===== config.mk =====
export PLATFORM = ihp-sg13g2
export DESIGN_NAME = mem_ctrl_flat
export DESIGN_NICKNAME = d
export VERILOG_FILES = /design/src/rtl/mem_ctrl_if.sv /design/src/rtl/mem_ctrl.sv /design/src/flat_wrapper.sv
export SDC_FILE = /design/constraint.sdc
export NUM_CORES = 1
export LEC_CHECK = 0
export ABC_AREA = 1
export BUFFER_PORTS_ARGS = -buffer_cell sg13g2_buf_2
export CAP_MARGIN = 20
export CORE_AREA = 35 35 215 218
export CTS_BUF_LIST = sg13g2_buf_4 sg13g2_buf_8
export DETAILED_ROUTE_END_ITERATION = 12
export DIE_AREA = 0 0 250 253
export GPL_TIMING_DRIVEN = 0
export HOLD_SLACK_MARGIN = 0.05
export PLACE_DENSITY_LB_ADDON = 0.2
export SLEW_MARGIN = 30
export SYNTH_ARGS = -nofsm -noshare
export SYNTH_HDL_FRONTEND = slang
export SYNTH_SLANG_ARGS = --single-unit

===== constraint.sdc =====
create_clock -name clk -period 2 [get_ports clk]
set_input_delay 0.1 -clock clk [delete_from_list [all_inputs] [get_ports clk]]
set_output_delay 0.1 -clock clk [all_outputs]
set_load 0.05 [all_outputs]

===== src/rtl/mem_ctrl_if.sv =====
// rtl/mem_ctrl_if.sv - request, RAM and completion bundle for mem_ctrl
interface mem_ctrl_if #(
    parameter int ADDR_WIDTH = 32
);
    logic                  rdy_in;
    logic                  if_req;
    logic [ADDR_WIDTH-1:0] if_addr;
    logic                  if_flush;
    logic                  mem_req;
    logic [ADDR_WIDTH-1:0] mem_addr;
    logic                  mem_rw;
    logic [1:0]            mem_len;
    logic [31:0]           mem_wdata;
    logic [7:0]            mem_din;
    logic [ADDR_WIDTH-1:0] mem_a;
    logic [7:0]            mem_dout;
    logic                  mem_wr;
    logic                  if_done;
    logic [31:0]           if_inst;
    logic                  mem_done;
    logic [31:0]           mem_rdata;
    logic                  if_stall_out;
    logic                  mem_stall_out;

    modport slave (
        input  rdy_in, if_req, if_addr, if_flush, mem_req, mem_addr, mem_rw,
               mem_len, mem_wdata, mem_din,
        output mem_a, mem_dout, mem_wr, if_done, if_inst, mem_done, mem_rdata,
               if_stall_out, mem_stall_out
    );

    modport master (
        output rdy_in, if_req, if_addr, if_flush, mem_req, mem_addr, mem_rw,
               mem_len, mem_wdata, mem_din,
        input  mem_a, mem_dout, mem_wr, if_done, if_inst, mem_done, mem_rdata,
               if_stall_out, mem_stall_out
    );
endinterface


===== src/rtl/mem_ctrl.sv =====
// rtl/mem_ctrl.sv - byte-serial RAM arbiter for instruction fetch and load/store
module mem_ctrl #(
    parameter int ADDR_WIDTH = 32
) (
    input  logic     clk,
    input  logic     rst_n,
    mem_ctrl_if.slave bus
);

    typedef enum logic [1:0] {IDLE, BUSY_IF, BUSY_MEM, DONE} state_t;

    state_t                state_q, state_d;
    logic [2:0]            cnt_q;
    logic [2:0]            len_q;
    logic                  rw_q;
    logic                  is_if_q;
    logic [31:0]           wdata_q;
    logic [31:0]           rbuf_q;
    logic [ADDR_WIDTH-1:0] mem_a_q;
    logic [7:0]            mem_dout_q;
    logic [31:0]           if_inst_q;
    logic [31:0]           mem_rdata_q;

    logic       accept_mem, accept_if, busy;
    logic       last_rd, last_wr;
    logic       if_done_c, mem_done_c;
    logic [2:0] req_len;
    logic [2:0] cnt_next;
    logic [1:0] cap_idx;

    always_comb begin
        case (bus.mem_len)
            2'b00:   req_len = 3'd1;
            2'b01:   req_len = 3'd2;
            default: req_len = 3'd4;
        endcase
    end

    assign accept_mem = (state_q == IDLE) && bus.rdy_in && bus.mem_req;
    assign accept_if  = (state_q == IDLE) && bus.rdy_in && !bus.mem_req
                        && bus.if_req && !bus.if_flush;
    assign busy       = (state_q == BUSY_IF) || (state_q == BUSY_MEM);
    // Reads need one extra cycle because RAM data trails its address by a cycle.
    assign last_rd    = (cnt_q == len_q);
    assign last_wr    = (cnt_q == len_q - 3'd1);
    assign cnt_next   = cnt_q + 3'd1;
    assign cap_idx    = cnt_q[1:0] - 2'd1;

    always_comb begin
        state_d = state_q;
        if (bus.rdy_in) begin
            case (state_q)
                IDLE: begin
                    if (accept_mem)
                        state_d = BUSY_MEM;
                    else if (accept_if)
                        state_d = BUSY_IF;
                end
                BUSY_IF: begin
                    if (bus.if_flush)
                        state_d = IDLE;
                    else if (last_rd)
                        state_d = DONE;
                end
                BUSY_MEM: begin
                    if (rw_q ? last_wr : last_rd)
                        state_d = DONE;
                end
                default: state_d = IDLE;
            endcase
        end
    end

    assign if_done_c  = (state_q == DONE) && is_if_q && bus.rdy_in && !bus.if_flush;
    assign mem_done_c = (state_q == DONE) && !is_if_q && bus.rdy_in;

    always_ff @(posedge clk) begin
        if (!rst_n) begin
            state_q     <= IDLE;
            cnt_q       <= '0;
            len_q       <= '0;
            rw_q        <= 1'b0;
            is_if_q     <= 1'b0;
            wdata_q     <= '0;
            rbuf_q      <= '0;
            mem_a_q     <= '0;
            mem_dout_q  <= '0;
            if_inst_q   <= '0;
            mem_rdata_q <= '0;
        end else if (bus.rdy_in) begin
            state_q <= state_d;
            if (accept_mem || accept_if) begin
                mem_a_q <= accept_mem ? bus.mem_addr : bus.if_addr;
                len_q   <= accept_mem ? req_len : 3'd4;
                rw_q    <= accept_mem && bus.mem_rw;
                is_if_q <= !accept_mem;
                cnt_q   <= '0;
                rbuf_q  <= '0;
                if (accept_mem) begin
                    wdata_q    <= bus.mem_wdata;
                    mem_dout_q <= bus.mem_wdata[7:0];
                end
            end else if (busy) begin
                cnt_q <= cnt_next;
                if (cnt_next < len_q)
                    mem_a_q <= mem_a_q + ADDR_WIDTH'(1);
                mem_dout_q <= wdata_q[15:8];
                wdata_q    <= wdata_q >> 8;
                if (!rw_q && (cnt_q != 3'd0))
                    rbuf_q[{cap_idx, 3'b000} +: 8] <= bus.mem_din;
            end
            if (if_done_c)
                if_inst_q <= rbuf_q;
            if (mem_done_c && !rw_q)
                mem_rdata_q <= rbuf_q;
        end
    end

    // Completed data is shown during the done pulse itself, then kept until the next completion.
    assign bus.if_inst       = if_done_c ? rbuf_q : if_inst_q;
    assign bus.mem_rdata     = (mem_done_c && !rw_q) ? rbuf_q : mem_rdata_q;
    assign bus.if_done       = if_done_c;
    assign bus.mem_done      = mem_done_c;
    assign bus.mem_a         = mem_a_q;
    assign bus.mem_dout      = mem_dout_q;
    assign bus.mem_wr        = (state_q == BUSY_MEM) && rw_q && bus.rdy_in;
    assign bus.if_stall_out  = bus.if_req && !if_done_c;
    assign bus.mem_stall_out = bus.mem_req && !mem_done_c;

endmodule

===== src/flat_wrapper.sv =====
// flat-port wrapper written by rule: the top's interface ports become plain ports
module mem_ctrl_flat 
#(
    parameter int ADDR_WIDTH = 32
)
  (clk, rst_n, bus_rdy_in, bus_if_req, bus_if_addr, bus_if_flush, bus_mem_req, bus_mem_addr, bus_mem_rw, bus_mem_len, bus_mem_wdata, bus_mem_din, bus_mem_a, bus_mem_dout, bus_mem_wr, bus_if_done, bus_if_inst, bus_mem_done, bus_mem_rdata, bus_if_stall_out, bus_mem_stall_out);
  mem_ctrl_if #(.ADDR_WIDTH(ADDR_WIDTH)) bus_i ();
  input  logic clk;
  input  logic rst_n;
  input wire logic [$bits(bus_i.rdy_in)-1:0] bus_rdy_in;
  input wire logic [$bits(bus_i.if_req)-1:0] bus_if_req;
  input wire logic [$bits(bus_i.if_addr)-1:0] bus_if_addr;
  input wire logic [$bits(bus_i.if_flush)-1:0] bus_if_flush;
  input wire logic [$bits(bus_i.mem_req)-1:0] bus_mem_req;
  input wire logic [$bits(bus_i.mem_addr)-1:0] bus_mem_addr;
  input wire logic [$bits(bus_i.mem_rw)-1:0] bus_mem_rw;
  input wire logic [$bits(bus_i.mem_len)-1:0] bus_mem_len;
  input wire logic [$bits(bus_i.mem_wdata)-1:0] bus_mem_wdata;
  input wire logic [$bits(bus_i.mem_din)-1:0] bus_mem_din;
  output wire logic [$bits(bus_i.mem_a)-1:0] bus_mem_a;
  output wire logic [$bits(bus_i.mem_dout)-1:0] bus_mem_dout;
  output wire logic [$bits(bus_i.mem_wr)-1:0] bus_mem_wr;
  output wire logic [$bits(bus_i.if_done)-1:0] bus_if_done;
  output wire logic [$bits(bus_i.if_inst)-1:0] bus_if_inst;
  output wire logic [$bits(bus_i.mem_done)-1:0] bus_mem_done;
  output wire logic [$bits(bus_i.mem_rdata)-1:0] bus_mem_rdata;
  output wire logic [$bits(bus_i.if_stall_out)-1:0] bus_if_stall_out;
  output wire logic [$bits(bus_i.mem_stall_out)-1:0] bus_mem_stall_out;
  assign bus_i.rdy_in = bus_rdy_in;
  assign bus_i.if_req = bus_if_req;
  assign bus_i.if_addr = bus_if_addr;
  assign bus_i.if_flush = bus_if_flush;
  assign bus_i.mem_req = bus_mem_req;
  assign bus_i.mem_addr = bus_mem_addr;
  assign bus_i.mem_rw = bus_mem_rw;
  assign bus_i.mem_len = bus_mem_len;
  assign bus_i.mem_wdata = bus_mem_wdata;
  assign bus_i.mem_din = bus_mem_din;
  assign bus_mem_a = bus_i.mem_a;
  assign bus_mem_dout = bus_i.mem_dout;
  assign bus_mem_wr = bus_i.mem_wr;
  assign bus_if_done = bus_i.if_done;
  assign bus_if_inst = bus_i.if_inst;
  assign bus_mem_done = bus_i.mem_done;
  assign bus_mem_rdata = bus_i.mem_rdata;
  assign bus_if_stall_out = bus_i.if_stall_out;
  assign bus_mem_stall_out = bus_i.mem_stall_out;
  mem_ctrl #(.ADDR_WIDTH(ADDR_WIDTH)) u_core (.clk(clk), .rst_n(rst_n), .bus(bus_i));
endmodule

===== ihp-sg13g2_excerpts/config.mk =====
# Excerpt of ihp-sg13g2/config.mk
# The design's config.mk overrides what is set with ?=.
export DONT_USE_CELLS += \
sg13g2_lgcp_1 \
sg13g2_sighold \
sg13g2_slgcp_1 \
sg13g2_dfrbp_2
export MIN_ROUTING_LAYER    ?= Metal2
export MAX_ROUTING_LAYER    ?= Metal5

===== ihp-sg13g2_excerpts/tech.lef =====
# Excerpt of ihp-sg13g2/lef/sg13g2_tech.lef
LAYER Metal2
  TYPE ROUTING ;
  DIRECTION VERTICAL ;
  PITCH 0.48 ;
  WIDTH 0.20 ;
END Metal2
LAYER Metal3
  TYPE ROUTING ;
  DIRECTION HORIZONTAL ;
  PITCH 0.42 ;
  WIDTH 0.20 ;
END Metal3
LAYER Metal4
  TYPE ROUTING ;
  DIRECTION VERTICAL ;
  PITCH 0.48 ;
  WIDTH 0.20 ;
END Metal4
LAYER Metal5
  TYPE ROUTING ;
  DIRECTION HORIZONTAL ;
  PITCH 0.42 ;
  WIDTH 0.20 ;
END Metal5
# Excerpt of ihp-sg13g2/lef/sg13g2_stdcell.lef
SITE CoreSite
  CLASS CORE ;
  SIZE 0.48 BY 3.78 ;
END CoreSite

===== ihp-sg13g2_excerpts/setRC.tcl =====
# Excerpt of ihp-sg13g2/setRC.tcl
# kohm/um and pF/um, for estimates until the routed wires are extracted.
set_layer_rc -layer Metal2 -resistance 2.53519E-03 -capacitance 1.69121E-04
set_layer_rc -layer Metal3 -resistance 1.54329E-03 -capacitance 1.82832E-04
set_layer_rc -layer Metal4 -resistance 6.31424E-04 -capacitance 1.66454E-04
set_layer_rc -layer Metal5 -resistance 6.84051E-04 -capacitance 8.57431E-05
set_wire_rc -signal -resistance 2.07259E-03 -capacitance 1.73072E-04
set_wire_rc -clock -resistance 2.48603E-03 -capacitance 1.44812E-04

===== ihp-sg13g2_excerpts/cells.lib =====
/* Excerpt of the cell library that the flow read, with its values unchanged. It holds, for a
   selection of cell families, the type with the most total area after synthesis of run 1. It also
   covers part of the worst setup path after synthesis of run 1. Delay tables are given for some
   arcs of that path, cut to the rows and columns near its slews and loads. Other cells, attributes
   and tables are omitted. */
/* ihp-sg13g2/lib/sg13g2_stdcell_typ_1p20V_25C.lib */
library (sg13g2_stdcell_typ_1p20V_25C) {
  delay_model : table_lookup;
  capacitive_load_unit (1,pf);
  leakage_power_unit : "1pW";
  time_unit : "1ns";
  voltage_unit : "1V";
  nom_temperature : 25;
  nom_voltage : 1.2;
  operating_conditions (sg13g2_stdcell_typ_1p20V_25C) {
    process : 1;
    temperature : 25;
    voltage : 1.2;
  }
  lu_table_template (TIMING_DELAY_7x7ds1) {
    variable_1 : input_net_transition;
    variable_2 : total_output_net_capacitance;
  }
  cell (sg13g2_a21oi_1) {
    area : 9.072;
    cell_leakage_power : 114.477;
    pin (Y) {
      direction : "output";
      function : "!((A1*A2)+B1)";
    }
    pin (A1) {
      direction : "input";
      capacitance : 0.00301392;
      rise_capacitance : 0.00298592;
      fall_capacitance : 0.00304192;
    }
    pin (A2) {
      direction : "input";
      capacitance : 0.00304949;
      rise_capacitance : 0.00309582;
      fall_capacitance : 0.00300316;
    }
    pin (B1) {
      direction : "input";
      capacitance : 0.00287829;
      rise_capacitance : 0.0029488;
      fall_capacitance : 0.00280779;
    }
  }
  cell (sg13g2_buf_4) {
    area : 14.5152;
    pin (X) {
      direction : "output";
      function : "A";
      timing () {
        related_pin : "A";
        timing_sense : positive_unate;
        timing_type : combinational;
        cell_fall (TIMING_DELAY_7x7ds1) {
          index_1 ("0.0966, 0.174");
          index_2 ("0.001, 0.0936");
          values ( \
            "0.0998451, 0.165055", \
            "0.124525, 0.191821" \
          );
        }
      }
    }
    pin (A) {
      direction : "input";
      capacitance : 0.00370215;
      rise_capacitance : 0.0038592;
      fall_capacitance : 0.00354511;
    }
  }
  cell (sg13g2_dfrbpq_1) {
    area : 48.9888;
    cell_leakage_power : 510.516;
    pin (Q) {
      direction : "output";
      function : "IQ";
      timing () {
        related_pin : "CLK";
        timing_sense : non_unate;
        timing_type : rising_edge;
        cell_rise (TIMING_DELAY_7x7ds1) {
          index_1 ("0.0186, 0.0966, 0.174");
          index_2 ("0.039, 0.0648");
          values ( \
            "0.264872, 0.336742", \
            "0.303134, 0.374646", \
            "0.328671, 0.400172" \
          );
        }
      }
    }
    pin (CLK) {
      direction : "input";
      capacitance : 0.00276968;
      rise_capacitance : 0.00296935;
      fall_capacitance : 0.00253673;
    }
    pin (D) {
      direction : "input";
      capacitance : 0.00141962;
      rise_capacitance : 0.00140953;
      fall_capacitance : 0.00142972;
    }
    pin (RESET_B) {
      direction : "input";
      capacitance : 0.00508666;
      rise_capacitance : 0.00509659;
      fall_capacitance : 0.00507838;
    }
    ff (IQ,IQN) {
      clear : "RESET_B'";
      clocked_on : "CLK";
      next_state : "D";
    }
  }
  cell (sg13g2_inv_1) {
    area : 5.4432;
    cell_leakage_power : 63.0032;
    pin (Y) {
      direction : "output";
      function : "!(A)";
    }
    pin (A) {
      direction : "input";
      capacitance : 0.00286745;
      rise_capacitance : 0.0029192;
      fall_capacitance : 0.00281571;
    }
  }
  cell (sg13g2_nand2_2) {
    area : 10.8864;
    pin (Y) {
      direction : "output";
      function : "!(A*B)";
      timing () {
        related_pin : "A";
        timing_sense : negative_unate;
        timing_type : combinational;
        cell_fall (TIMING_DELAY_7x7ds1) {
          index_1 ("0.0186, 0.0966");
          index_2 ("0.001, 0.0468");
          values ( \
            "0.027759, 0.128487", \
            "0.0486642, 0.169885" \
          );
        }
      }
    }
    pin (A) {
      direction : "input";
      capacitance : 0.00559162;
      rise_capacitance : 0.00568422;
      fall_capacitance : 0.00549903;
    }
    pin (B) {
      direction : "input";
      capacitance : 0.00571313;
      rise_capacitance : 0.00595231;
      fall_capacitance : 0.00547395;
    }
  }
  cell (sg13g2_nor2_1) {
    area : 7.2576;
    cell_leakage_power : 82.9235;
    pin (Y) {
      direction : "output";
      function : "!(A+B)";
    }
    pin (A) {
      direction : "input";
      capacitance : 0.00304068;
      rise_capacitance : 0.00301218;
      fall_capacitance : 0.00306918;
    }
    pin (B) {
      direction : "input";
      capacitance : 0.00291906;
      rise_capacitance : 0.00299277;
      fall_capacitance : 0.00284534;
    }
  }
  cell (sg13g2_nor3_2) {
    area : 16.3296;
    pin (Y) {
      direction : "output";
      function : "!(A+B+C)";
      timing () {
        related_pin : "C";
        timing_sense : negative_unate;
        timing_type : combinational;
        cell_rise (TIMING_DELAY_7x7ds1) {
          index_1 ("0.0186, 0.0966, 0.174, 0.3294, 0.6408");
          index_2 ("0.001, 0.0468");
          values ( \
            "0.0462979, 0.253526", \
            "0.0695274, 0.282839", \
            "0.0837911, 0.313448", \
            "0.103388, 0.372808", \
            "0.131708, 0.469908" \
          );
        }
      }
    }
    pin (A) {
      direction : "input";
      capacitance : 0.00575969;
      rise_capacitance : 0.00569391;
      fall_capacitance : 0.00582547;
    }
    pin (B) {
      direction : "input";
      capacitance : 0.0057518;
      rise_capacitance : 0.00575015;
      fall_capacitance : 0.00575344;
    }
    pin (C) {
      direction : "input";
      capacitance : 0.00557185;
      rise_capacitance : 0.00574315;
      fall_capacitance : 0.00540054;
    }
  }
}

# Word level (Yosys, flattened, before mapping)
# Cells that the tools add are included.
[classes]
n_addsub = 5
magnitude_cmp = 1
eq_ne = 10
shifts = 2
mux = 27
reduce_logical = 38
[ops]
columns = ["cell", "count"]
rows = [
  ["32-bit two-way mux", 12],
  ["32-bit by 1-bit adder with 32-bit output (second input constant)", 1],
  ["32-bit bitwise mux", 1],
  ["8-bit by 7-bit variable shift with 32-bit output (first input constant)", 1],
  ["8-bit by 7-bit variable part select with 32-bit output", 1],
  ["8-bit two-way mux", 3],
  ["1-bit logical AND", 17],
  ["2-bit two-way mux", 5],
  ["3-bit two-way mux", 3],
  ["3-bit AND reduction", 3],
  ["1-bit zero test", 7],
  ["5-bit negator with 7-bit output", 1],
  ["3-bit == test", 2],
  ["2-bit case mux with 3 select lines", 1],
  ["3-bit case mux with 2 select lines", 1],
  ["2-bit nonzero test", 3],
  ["2-bit by 1-bit == test with 1-bit output (second input constant)", 2],
  ["2-bit == test (second input constant)", 2],
  ["2-bit zero test", 2],
  ["2-bit by 1-bit inequality test with 1-bit output (second input constant)", 2],
  ["2-bit AND reduction", 2],
  ["4-bit AND reduction", 1],
  ["3-bit by 1-bit adder with 3-bit output (second input constant)", 1],
  ["3-bit less-than comparator", 1],
  ["7 further kinds", 8],
]
[totals]
register_bits = 178
inputBits = 113
word_cells = 94

# Logic depth before layout (Yosys ltp)
# Gate-level depths: netlist of run 1.
[logic_depth]
word_depth = 8
ltp_mapped = 15

# Least setup slack after synthesis of run 1
# OpenSTA, ideal clock, no wires.
[synth_path]
kind = "flip-flop to flip-flop"
from = "reg u_core.mem_a_q[2], in the netlist u_core.bus.mem_a[2]"
to = "reg u_core.mem_a_q[30], in the netlist u_core.bus.mem_a[30]"
setup_time_ns = 0.123
t_arrival_ns = 2.175
slack_ns = -0.298
stages_incl_launch_ff = 16
path_buffers = 1
cell_sequence = "dfrbpq_1 > inv_1 > nor3_2 > nand4_1 > nor3_2 > nand4_1 > nor3_2 > nand4_1 > buf_4 > nor3_2 > nand4_1 > nor3_2 > inv_2 > o21ai_1 > nand2_2 > a21oi_2"
[synth_via]
elab_chain_cells = 4
[synth_rtl]
columns = ["element", "line_no", "rtl"]
rows = [
  ["from (decl)", "mem_ctrl.sv:19", "logic [ADDR_WIDTH-1:0] mem_a_q;"],
  ["from (signal assigned)", "mem_ctrl.sv:93", "mem_a_q <= accept_mem ? bus.mem_addr : bus.if_addr;"],
  ["from (signal assigned)", "mem_ctrl.sv:106", "mem_a_q <= mem_a_q + ADDR_WIDTH'(1);"],
  ["32-bit by 1-bit adder with 32-bit output", "mem_ctrl.sv:106", ""],
  ["32-bit two-way mux", "mem_ctrl.sv:105", "if (cnt_next < len_q)"],
  ["32-bit two-way mux", "mem_ctrl.sv:103", "end else if (busy) begin"],
  ["32-bit two-way mux", "mem_ctrl.sv:92", "if (accept_mem || accept_if) begin"],
]
# No other way between the ends. The select of a mux whose other input is x is not followed.
# A chain may end at the register's enable or synchronous reset.

# Worst setup path after layout of run 1
[layout_path]
from = "reg u_core.mem_a_q[2], in the netlist u_core.bus.mem_a[2]"
to = "reg u_core.mem_a_q[29], in the netlist u_core.bus.mem_a[29]"
# Same word-level chain as after synthesis.

# Cells and area after synthesis of run 1, for the excerpt's cell types
[synth_cells_by_type]
columns = ["lib_cell", "count", "total_area_um2"]
rows = [
  ["dfrbpq_1", 170, 8328.1],
  ["a21oi_1", 214, 1941.4],
  ["nor2_1", 220, 1596.7],
  ["inv_1", 196, 1066.9],
  ["nor3_2", 5, 81.6],
  ["nand2_2", 2, 21.8],
  ["buf_4", 1, 14.5],
  ["types not in the excerpt (22)", 364, 3267.0],
  ["total", 1172, 16318.0],
]

# Worst setup path after synthesis of run 1, arc by arc
# OpenSTA, ideal clock, no wires.
[synth_launch]
kind = "flip-flop to flip-flop"
launch_clock_arrival_ns = 0.0000
[synth_arcs]
columns = ["lib_cell", "pins", "edges", "input_transition_ns", "load_pF", "arc_delay_ns"]
rows = [
  ["dfrbpq_1", "CLK to Q", "rise to rise", 0.0000, 0.0594, 0.3126],
  ["inv_1", "A to Y", "rise to fall", 0.2474, 0.0089, 0.0988],
  ["nor3_2", "A to Y", "fall to rise", 0.0728, 0.0124, 0.1385],
  ["nand4_1", "A to Y", "rise to fall", 0.1203, 0.0136, 0.1964],
  ["nor3_2", "C to Y", "fall to rise", 0.2057, 0.0058, 0.1128],
  ["nand4_1", "A to Y", "rise to fall", 0.1002, 0.0142, 0.1942],
  ["nor3_2", "C to Y", "fall to rise", 0.2077, 0.0094, 0.1315],
  ["nand4_1", "A to Y", "rise to fall", 0.1205, 0.0036, 0.1107],
  ["buf_4", "A to X", "fall to fall", 0.1054, 0.0168, 0.1138],
  ["nor3_2", "C to Y", "fall to rise", 0.0308, 0.0087, 0.0851],
  ["nand4_1", "A to Y", "rise to fall", 0.0933, 0.0166, 0.2117],
  ["nor3_2", "C to Y", "fall to rise", 0.2330, 0.0210, 0.1984],
  ["inv_2", "A to Y", "rise to fall", 0.1906, 0.0061, 0.0566],
  ["o21ai_1", "A2 to Y", "fall to rise", 0.0416, 0.0057, 0.1006],
  ["nand2_2", "A to Y", "rise to fall", 0.0960, 0.0059, 0.0614],
  ["a21oi_2", "A1 to Y", "fall to rise", 0.0440, 0.0014, 0.0520],
]
[synth_capture]
t_arrival_ns = 2.1750
required_time_ns = 1.8771
slack_ns = -0.2979

==> key figures, run 1 <==
Status
  – Status: complete, but fails checks
  – Failing checks: fanout limit, setup timing

Timing
  – Worst-Margin Slew: 285 ps
  – Final worst-path cycle share: 109%
  – Max Clock Freq: 0.460 GHz
  – RSZ-0062 raised after global routing: true
  – Final setup TNS: -816 ps
  – # setup viols final: 8
  – Worst Skew: 11.6 ps
  – Worst Slack Setup Final: -172 ps
  – Hold Vio Cnt, Final: 0
  – Tmin final: 2170 ps
  – Max-fanout violation count: 1
  – Max_slew headroom: 88.6%
  – Final-report max-slew violation count: 0

Routing
  – DR WL Metal4: 2.34 mm
  – Drt drc: 0
  – Metal3 routed WL: 22.7 mm
  – Routed Antenna Nets: 0
  – 1st-pass router iterations: 5
  – DR vias/cell: 5.43
  – Vias: 9689
  – WL Metal2: 22.9 mm
  – Routed WL: 48.3 mm
  – DR WL/cell: 27.1 um
  – DRT iter0 DRCs: 601

Layout
  – Antenna diode count: 0
  – Area growth, synth to finish: 39.3%
  – Finished Layout Cells: 1784
  – Layout fillers: 1590
  – Nets@finish: 1889
  – Share of cells above drive strength 1: 21.2%
  – Post-route cell area: 0.0227 sq mm

Worst hold path
  – Worst hold path depth: 4
  – HP Start: bus_rdy_in
  – Worst min path class: input pin to register
  – Hold endpoint: u_core.cnt_q[2]

Yosys
  – Simple-gate portion of the synthesized area: 18.9%
  – Synth Warn #: 1
  – Syn Area/Cell: 13.9 sq um
  – XOR/XNOR Fraction of Synth Area: 0.534%
  – Mapped Area: 0.0163 sq mm
  – Netlist cell types: 29
  – Seq/Total Area, Yosys: 51.0%
  – FF+latch count, synth: 170
  – Compound-Gate Fraction of Synth Area: 18.9%
  – Combinational family with the most area after synthesis: simple AND/OR/NAND/NOR gates
  – Synth Instances: 1172
  – Mux cell area share after synthesis: 0.222%

Critical path
  – CP Class: register to register
  – Required @ worst endpoint: 2180 ps
  – Worst path slowest cell: dfrbpq_2
  – Crit end category: register
  – Critical path arrival: 2350 ps
  – CP startpoint kind: register
  – Worst r2r path cells: 17
  – Crit path max fanout: 4
  – CP startpoint: u_core.bus.mem_a[2]
  – Max stage delay on crit path: 200 ps
  – FF-to-FF End: u_core.bus.mem_a[29]
  – Flop2flop setup slack: -170 ps
  – Worst-path cell chain: inv_2, nor3_2, nand4_1, buf_2, nor3_2, nand4_1, nor3_2, nand4_1, buf_4, nor3_2, nand4_1, buf_4, nor2_2, nand3_1, nand2b_1, nand3_1, a21oi_2
  – Worst R2R Start: u_core.bus.mem_a[2]

Floorplanning
  – Starting Density: 51.2%
  – DIE WIDTH: 250 um
  – Vert. Die Dim: 253 um
  – Std cell rows: 47
  – Io pins: 222
  – Total die area: 0.0633 sq mm
  – Core area: 0.0319 sq mm
  – Well tap count: 0

CTS
  – H-tree Lvls: 5
  – CTS clk-pin slew, worst paths: 30 ps
  – CTS sink cnt: 170
  – Num CTS Buffers: 49
  – TritonCTS clock tree: done
  – Root Driver: buf_8
  – Clock latency on the worst-skew pair: 310 ps
  – Longest Clk Path Bufs: 3

Pwr
  – Worst vdd ir: 5.82 mV
  – PD cells: 416 mW/mm^2
  – Combinational fraction of design power: 16.5%
  – Sequential share of power: 53.6%
  – Lkg Pwr: 702 nW
  – Net Switching: 0.00215 W
  – Sw Ratio: 22.8%
  – Internal power: 0.00731 W
  – Tot Pwr: 0.00946 W
  – Clk pwr share: 29.9%

Global routing
  – First-pass GRT wire length: 71.0 mm
  – Initial antenna violation count: 0
  – Largest net degree at the start of global routing: 17
  – GRT Overall Usage: 9.82%
  – Vias in the first global route: 9844
  – Gr ovfl total: 0

Job
  – Max_cap viols: 0

Placed design
  – Routability congestion estimate: 0.587
  – Placed cell count: 1632
  – Setup slack at placement: -668 ps
  – IO buf count: 220
  – Placed cell area: 0.0201 sq mm
  – Dpl hpwl: 38.3 mm
-- power groups by stage --
stage | logic (W) | registers (W) | clock network, W
6_report | 0.00156 | 0.00507 | 0.00283
4_1_cts | 0.00150 | 0.00506 | 0.00286
5_1_grt | 0.00170 | 0.00508 | 0.00300
3_3_place_gp | 0.00129 | 0.00510 | 0
3_5_place_dp | 0.00139 | 0.00510 | 0
2_1_floorplan | 0.000764 | 0.00520 | 0
-- placed cells by master (no fill, tap or decap) --
master	n
nand3b_1	1
tiehi	170
buf_4	16
nor3_1	15
a21oi_2	10
inv_2	9
or2_1	2
nor3_2	7
dfrbpq_1	165
nor4_2	1
nand4_1	5
dlygate4sd3_1	41
o21ai_1	66
inv_4	2
nor2_2	9
dfrbpq_2	5
xnor2_1	6
buf_2	249
nor2b_1	27
mux2_1	2
nand2_2	17
a21o_1	3
inv_1	196
nand3_1	40
nor2_1	212
nand2_1	44
buf_1	157
and2_2	1
a22oi_1	20
a221oi_1	18
a21oi_1	206
nand2b_1	9
buf_8	53
-- flip-flops by register name (all words and copies together) (netlist names), 2 cells and up --
register             cells
u_core.bus.mem_a        32
u_core.if_inst_q        32
u_core.mem_rdata_q      32
u_core.rbuf_q           32
u_core.wdata_q          25
u_core.bus.mem_dout      7
u_core.cnt_q             3
u_core.len_q             3
u_core.state_q           2
-- worst max-delay path by stage --
stage                                 to  slack (ps)  depth (start not counted)
CTS                 u_core.bus.mem_a[31]        -120                         18
floorplan           u_core.bus.mem_a[30]        -210                         15
global route        u_core.bus.mem_a[29]        -320                         17
global placement    u_core.bus.mem_a[30]        -520                         15
finish              u_core.bus.mem_a[29]        -170                         17
detailed placement      u_core.rbuf_q[1]        -670                         17
-- kinds of logic (layout without fill, tap and decap cells) --
family                 Yosys count  in the layout
flip-flops                     170            170
multiplexers                     2              2
other                            1            170
XOR/XNOR                         6              6
AND/OR/NAND/NOR                390            390
AO/OA/AOI/OAI                  323            323
buffers and inverters          280            723
-- metrics by stage --
stage                     utilization (%)  hold slack, ps
after CTS                            70.5            54.5
final                                71.3            77.3
after detailed placement             62.9             298
after global placement               61.3             294
after global routing                 71.3            63.8
after floorplan                         -             219
-- layer usage --
metal   global-route usage [%]  share of wire, %
Metal3                    16.8                47
Metal2                    22.5                47
Metal4                   0.334               4.8
Metal5                   0.126              0.67
-- cell usage after synthesis --
| master | instances | share of area [%] |
|---|---|---|
| inv_1 | 196 | 6.5 |
| inv_2 | 1 | 0.044 |
| mux2_1 | 2 | 0.22 |
| nor4_1 | 1 | 0.067 |
| a21oi_1 | 214 | 12 |
| tiehi | 1 | 0.044 |
| nor3_1 | 17 | 0.95 |
| buf_1 | 81 | 3.6 |
| nor2b_1 | 27 | 1.5 |
| buf_2 | 1 | 0.056 |
| nand4_1 | 5 | 0.33 |
| nand3b_1 | 1 | 0.078 |
| a22oi_1 | 20 | 1.3 |
| nor3_2 | 5 | 0.50 |
| a21oi_2 | 2 | 0.18 |
| nand2_2 | 2 | 0.13 |
| a21o_1 | 3 | 0.23 |
| xnor2_1 | 6 | 0.53 |
| nand2b_1 | 9 | 0.50 |
| o21ai_1 | 66 | 3.7 |
| nand2_1 | 59 | 2.6 |
| or2_1 | 2 | 0.11 |
| nand3_1 | 40 | 2.2 |
| and2_1 | 1 | 0.056 |
| nor2_2 | 1 | 0.067 |
| dfrbpq_1 | 170 | 51 |
| nor2_1 | 220 | 9.8 |
| a221oi_1 | 18 | 1.6 |
| buf_4 | 1 | 0.089 |
-- layout make-up --
type                       count  area, sq um  share of cell area (%)
tie                          170         1230                    5.43
clock inverter                10         54.4                   0.240
timing repair buffer         385         3760                    16.6
clock buffer                  49         1160                    5.09
multi-input combinational    721         6450                    28.4
sequential                   170         8340                    36.7
buffer                        82          630                    2.77
inverter                     197         1100                    4.84
-- critical path, delay by kind of cell (launching register included) --
family	cells	cell delay, ps
flip-flops	1	200
AND/OR/NAND/NOR	12	1370
buffers and inverters	4	390
AO/OA/AOI/OAI	1	100
-- repair_timing --
item	4_1_cts	5_1_grt
hold buffers	41	0
setup buffers	49	20
setup endpoints to repair	130	134
pin swaps	12	24
endpoints found under the hold margin	43	0
gates resized for setup	51	59
No activity file was read; power rests on OpenSTA's default activity.
==> inputs of run 2 (changes only) <==
- CORE_AREA: 35 35 215 218 -> 35 35 217 220
- CTS_BUF_LIST: sg13g2_buf_4 sg13g2_buf_8 -> default
- DIE_AREA: 0 0 250 253 -> 0 0 252 255
==> key figures, run 2 (same netlist as run 1, synthesis figures left out) <==
Status
  – Status: complete, but fails checks
  – Failing checks: fanout limit, setup timing

Pwr
  – PD cells: 435 mW/mm^2 (+4.4%)
  – Tot Pwr: 0.0102 W (+7.7%)
  – Lkg Pwr: 743 nW (+5.9%)
  – Worst vdd ir: 5.99 mV (+2.9%)

Floorplanning
  – Vert. Die Dim: 255 um (+0.79%)
  – Core area: 0.0330 sq mm (+3.5%)
  – DIE WIDTH: 252 um (+0.80%)
  – Starting Density: 49.4% (-1.7 points)
  – Well tap count: 0 (unchanged)
  – Std cell rows: 48 (+2.1%)
  – Total die area: 0.0643 sq mm (+1.6%)
  – Io pins: 222 (unchanged)

Critical path
  – Worst-path cell chain: nand2_2, nor3_2, nand4_1, buf_2, nor3_2, nand4_1, nor3_2, nand4_1, buf_4, nor3_2, nand4_1, buf_4, nor3_2, buf_2, nand3_1, nand3_1, a21oi_2
  – Worst path slowest cell: dfrbpq_2
  – Required @ worst endpoint: 2250 ps (+70 ps)
  – CP Class: register to register
  – Critical path arrival: 2510 ps (+160 ps)
  – Max stage delay on crit path: 200 ps (about the same)
  – Crit path max fanout: 5 (+1)
  – CP top delay family: simple AND/OR/NAND/NOR gates
  – CP startpoint kind: register
  – CP startpoint: u_core.bus.mem_a[1]
  – Buf+Inv Stages, Crit Path: 4 (unchanged)
  – Worst R2R Start: u_core.bus.mem_a[1]
  – Crit path top cell by count: nor3_2
  – Crit end category: register

Global routing
  – First-pass GRT wire length: 72.3 mm (+1.7%)
  – Vias in the first global route: 9912 (+0.69%)
  – GRT Overall Usage: 9.77% (-0.048 points)
  – Initial antenna violation count: 0 (unchanged)
  – Largest net degree at the start of global routing: 17 (unchanged)
  – Gr ovfl total: 0 (unchanged)

CTS
  – Root Driver: buf_8
  – CTS sink cnt: 170 (unchanged)
  – Num CTS Buffers: 49 (unchanged)
  – TritonCTS clock tree: done
  – H-tree Lvls: 5 (unchanged)
  – Longest Clk Path Bufs: 3 (unchanged)
  – CTS clk-pin slew, worst paths: 30 ps (about the same)
  – Clock latency on the worst-skew pair: 370 ps (+60 ps)

Timing
  – Final worst-path cycle share: 113% (+4.5 points)
  – # setup viols final: 11 (+3)
  – RSZ-0062 raised after global routing: true
  – Worst Skew: 7.47 ps (-4.12 ps)
  – Hold Vio Cnt, Final: 0 (unchanged)
  – Final-report max-slew violation count: 0 (unchanged)
  – Worst Slack Setup Final: -262 ps (-89.7 ps)
  – Max-fanout violation count: 1 (unchanged)
  – Worst-Margin Slew: 296 ps (+11.3 ps)
  – Max Clock Freq: 0.442 GHz (-4.0%)
  – Max_slew headroom: 88.2% (-0.45 points)
  – Tmin final: 2260 ps (+89.7 ps)

Job
  – Max_cap viols: 0 (unchanged)

Layout
  – Nets@finish: 1914 (+1.3%)
  – Finished Core Util: 71.1% (-0.17 points)
  – Layout fillers: 1640 (+3.1%)
  – Post-route cell area: 0.0235 sq mm (+3.2%)
  – Most frequent cells in the layout: 247 x buf_2, 213 x nor2_1, 209 x a21oi_1
  – Antenna diode count: 0 (unchanged)
  – Area growth, synth to finish: 43.8%
  – Share of cells above drive strength 1: 20.6% (-0.68 points)
  – Commonest non-fill, non-tap cell in the layout: buf_2

Routing
  – DR vias/cell: 5.47 (+0.80%)
  – Drt drc: 0 (unchanged)
  – DRT iter0 DRCs: 581 (-3.3%)
  – Routed WL: 48.9 mm (+1.2%)
  – DR WL/cell: 27.0 um (-0.23%)
  – Routed Antenna Nets: 0 (unchanged)
  – 1st-pass router iterations: 5 (unchanged)
  – Vias: 9903 (+2.2%)

Placed design
  – Placed cell area: 0.0201 sq mm (unchanged)
  – Setup slack at placement: -537 ps (+131 ps)
  – IO buf count: 220 (unchanged)
  – Routability congestion estimate: 0.554 (-5.7%)
  – Dpl hpwl: 37.8 mm (-1.3%)

Worst hold path
  – HP Start: bus_mem_addr[29]
  – Worst min path class: input pin to register
[run 2: path summary, 6_finish.rpt]
path | end | slack (ps) | depth (start not counted)
worst max-delay path | u_core.bus.mem_a[31] | -260 | 17
worst min-delay path | u_core.bus.mem_a[29] | 50 | 5
worst min register to register | u_core.rbuf_q[25] | 310 | 2
worst max register to register | u_core.bus.mem_a[31] | -260 | 17
[run 2: area by class of cell]
type	instances	area (sq um)	share of cell area, %
buffer	83	628	2.68
clock buffer	49	1500	6.41
clock inverter	10	54.4	0.232
inverter	197	1100	4.67
multi-input combinational	721	6410	27.3
sequential	170	8340	35.5
tie	170	1230	5.26
timing repair buffer	409	4200	17.9
[run 2: metrics by stage]
stage	std cells	TNS, ps	hold slack, ps
final	1809	-1800	48.0
after global routing	1809	-3050	51.9
after CTS	1811	-1530	50.5
after detailed placement	1632	-28870	299
after global placement	1561	-11330	295
after floorplan	1341	-883	219
[run 2: worst register-to-register path, stage by stage, from the launching register on]
cell	delay (ps)
dfrbpq_2	200
nand2_2	60
nor3_2	120
nand4_1	150
buf_2	130
nor3_2	90
nand4_1	180
nor3_2	140
nand4_1	130
buf_4	110
nor3_2	100
nand4_1	130
buf_4	120
nor3_2	170
buf_2	140
nand3_1	70
nand3_1	60
a21oi_2	50
[run 2: layer usage]
layer | routed length (um) | track usage, %
Metal2 | 25700 | 25.5
Metal3 | 19900 | 14.2
Metal5 | 10 | 0
Metal4 | 3240 | 0.764
[run 2: power breakdown]
| group | internal [W] | switching [W] | total [W] |
|---|---|---|---|
| combinational | 0.000576 | 0.00102 | 0.00160 |
| sequential | 0.00495 | 0.000115 | 0.00507 |
| clock | 0.00239 | 0.00114 | 0.00353 |
| total | 0.00792 | 0.00228 | 0.0102 |
[run 2: what timing repair did]
action	4_1_cts	5_1_grt
pin swaps	19	21
hold endpoints to repair	83	0
endpoints found under the setup margin	124	136
setup buffers	59	13
resized for setup	48	59
hold buffers	69	0
==> inputs of run 3 (changes only) <==
==> constraint.sdc (replaced) <==
create_clock -name clk -period 2 [get_ports clk]
set_input_delay 0.2 -clock clk [delete_from_list [all_inputs] [get_ports clk]]
set_output_delay 0.2 -clock clk [all_outputs]
set_load 0.05 [all_outputs]
==> key figures, run 3 (same netlist as run 1, synthesis figures left out) <==
Routing
  – DR vias/cell: 5.43 (-0.75%)
  – DRT iter0 DRCs: 574 (-1.2%)
  – Routed WL: 47.3 mm (-3.2%)
  – Vias: 9557 (-3.5%)
  – DR WL/cell: 26.9 um (-0.44%)
  – 1st-pass router iterations: 5 (unchanged)
  – Routed Antenna Nets: 0 (unchanged)
  – Drt drc: 0 (unchanged)

Timing
  – Hold Vio Cnt, Final: 0 (unchanged)
  – Tmin final: 2240 ps (-23.8 ps)
  – Worst Skew: 8.38 ps (+0.912 ps)
  – Worst Slack Setup Final: -238 ps (+23.8 ps)
  – Max_slew headroom: 89.2% (+1.0 points)
  – Final-report max-slew violation count: 0 (unchanged)
  – Final worst-path cycle share: 112% (-1.2 points)
  – Worst-Margin Slew: 271 ps (-24.9 ps)
  – RSZ-0062 raised after global routing: true
  – Max-fanout violation count: 1 (unchanged)
  – # setup viols final: 11 (unchanged)
  – Max Clock Freq: 0.447 GHz (+1.1%)

CTS
  – H-tree Lvls: 5 (unchanged)
  – TritonCTS clock tree: done
  – CTS clk-pin slew, worst paths: 30 ps (about the same)
  – CTS sink cnt: 170 (unchanged)
  – Longest Clk Path Bufs: 3 (unchanged)
  – Root Driver: buf_8
  – Clock latency on the worst-skew pair: 370 ps (about the same)
  – Num CTS Buffers: 49 (unchanged)

Floorplanning
  – Well tap count: 0 (unchanged)
  – Starting Density: 49.4% (unchanged)
  – DIE WIDTH: 252 um (unchanged)
  – Std cell rows: 48 (unchanged)
  – Total die area: 0.0643 sq mm (unchanged)
  – Io pins: 222 (unchanged)
  – Vert. Die Dim: 255 um (unchanged)
  – Core area: 0.0330 sq mm (unchanged)

Layout
  – Area growth, synth to finish: 39.0%
  – Multi-input gate area: 0.00642 sq mm (+0.17%)
  – Layout fillers: 1728 (+5.4%)
  – Most frequent cells in the layout: 240 x buf_2, 214 x nor2_1, 206 x a21oi_1
  – Nets@finish: 1864 (-2.6%)
  – Share of cells above drive strength 1: 21.3% (+0.76 points)
  – Finished Core Util: 68.7% (-2.4 points)
  – Commonest non-fill, non-tap cell in the layout: buf_2
  – Finished Layout Cells: 1759 (-2.8%)
  – Antenna diode count: 0 (unchanged)
  – Reg area: 0.00834 sq mm (about the same)

Worst hold path
  – Hold endpoint: u_core.rbuf_q[20]
  – Worst hold path depth: 3 (-2)
  – HP Start: bus_mem_din[4]
  – Worst min path class: input pin to register

Global routing
  – First-pass GRT wire length: 69.9 mm (-3.3%)
  – Initial antenna violation count: 0 (unchanged)
  – Gr ovfl total: 0 (unchanged)
  – GRT Overall Usage: 9.48% (-0.29 points)
  – Vias in the first global route: 9680 (-2.3%)
  – Largest net degree at the start of global routing: 17 (unchanged)

Job
  – Max_cap viols: 0 (unchanged)

Critical path
  – CP startpoint kind: register
  – Required @ worst endpoint: 2250 ps (about the same)
  – Flop2flop setup slack: -240 ps (+20 ps)
  – CP Class: register to register
  – Crit path max fanout: 5 (unchanged)
  – Critical path arrival: 2490 ps (-20 ps)
  – Worst r2r path cells: 17 (unchanged)
  – Crit end category: register
  – Worst R2R Start: u_core.bus.mem_a[1]
  – FF-to-FF End: u_core.bus.mem_a[31]

Pwr
  – PD cells: 446 mW/mm^2 (+2.7%)
  – Lkg Pwr: 768 nW (+3.4%)
  – Worst vdd ir: 5.94 mV (-0.75%)

Status
  – Failing checks: fanout limit, setup timing
  – Status: complete, but fails checks

Placed design
  – IO buf count: 220 (unchanged)
  – Dpl hpwl: 37.8 mm (unchanged)
  – Setup slack at placement: -537 ps (unchanged)
  – Routability congestion estimate: 0.554 (unchanged)
  – Placed cell count: 1632 (unchanged)
-- run 3: cell types whose count changed in the layout (fill, tap and decap cells not counted), moves of 2 or more --
cell	previous run	this run
buf_2	247	240
dlygate4sd3_1	69	17
a21oi_2	7	10
buf_4	23	30
buf_1	152	154
a21oi_1	209	206
-- run 3: cell type report --
cell class | count | share of cell area (%)
buffer | 83 | 2.78
sequential | 170 | 36.8
clock buffer | 49 | 6.63
timing repair buffer | 359 | 15.0
tie | 170 | 5.44
clock inverter | 10 | 0.240
inverter | 197 | 4.84
multi-input combinational | 721 | 28.3
-- run 3: worst max-delay path: stages, from the launching register on --
cell and delay [ps]:
dfrbpq_2 200, nand2_2 60, nor3_2 120, nand4_1 130, buf_2 120, nor3_2 90
nand4_1 180, nor3_2 150, nand4_1 120, buf_4 110, nor3_2 100, nand4_1 120
buf_4 120, nor3_2 180, buf_2 140, nand3_1 70, nand3_1 60, a21oi_2 50
-- run 3: power breakdown --
part	internal, W	switching [W]
combinational	0.000513	0.00100
clock	0.00239	0.00114
sequential	0.00496	0.000116
total	0.00786	0.00226
-- run 3: layer usage --
layer	routed length [um]	track usage, %
Metal2	24900	24.3
Metal3	19800	14.1
Metal4	2610	0.711
Metal5	30	0
-- run 3: metrics by stage --
stage	hold WS [ps]	TNS [ps]	total power (W)	cell area (sq um)
floorplan	270	-883	0.00596	17600
global placement	295	-11330	0.00639	19600
detailed placement	299	-28970	0.00650	20100
CTS	50.1	-1530	0.0101	22500
global route	56.4	-3050	0.0105	22700
finish	64.8	-1500	0.0101	22700
-- run 3: worst max-delay path by stage --
| stage | slack [ps] | startpoint | end | cells after the start |
|---|---|---|---|---|
| final | -240 | u_core.bus.mem_a[1] | u_core.bus.mem_a[31] | 17 |
| after global routing | -370 | u_core.bus.mem_a[1] | u_core.bus.mem_a[29] | 17 |
| after CTS | -200 | u_core.bus.mem_a[0] | u_core.bus.mem_a[29] | 17 |
| after detailed placement | -540 | u_core.bus.mem_a[1] | u_core.bus.mem_a[30] | 15 |
| after global placement | -470 | u_core.bus.mem_a[0] | u_core.bus.mem_a[30] | 15 |
| after floorplan | -210 | u_core.bus.mem_a[1] | u_core.bus.mem_a[30] | 15 |
-- run 3: timing repair --
item | 4_1_cts | 5_1_grt
setup endpoints to repair | 148 | 138
resized for setup | 59 | 59
hold buffers | 17 | 0
pin swaps | 20 | 20
cloned | 0 | 0
setup buffers | 60 | 14
hold endpoints to repair | 18 | 0
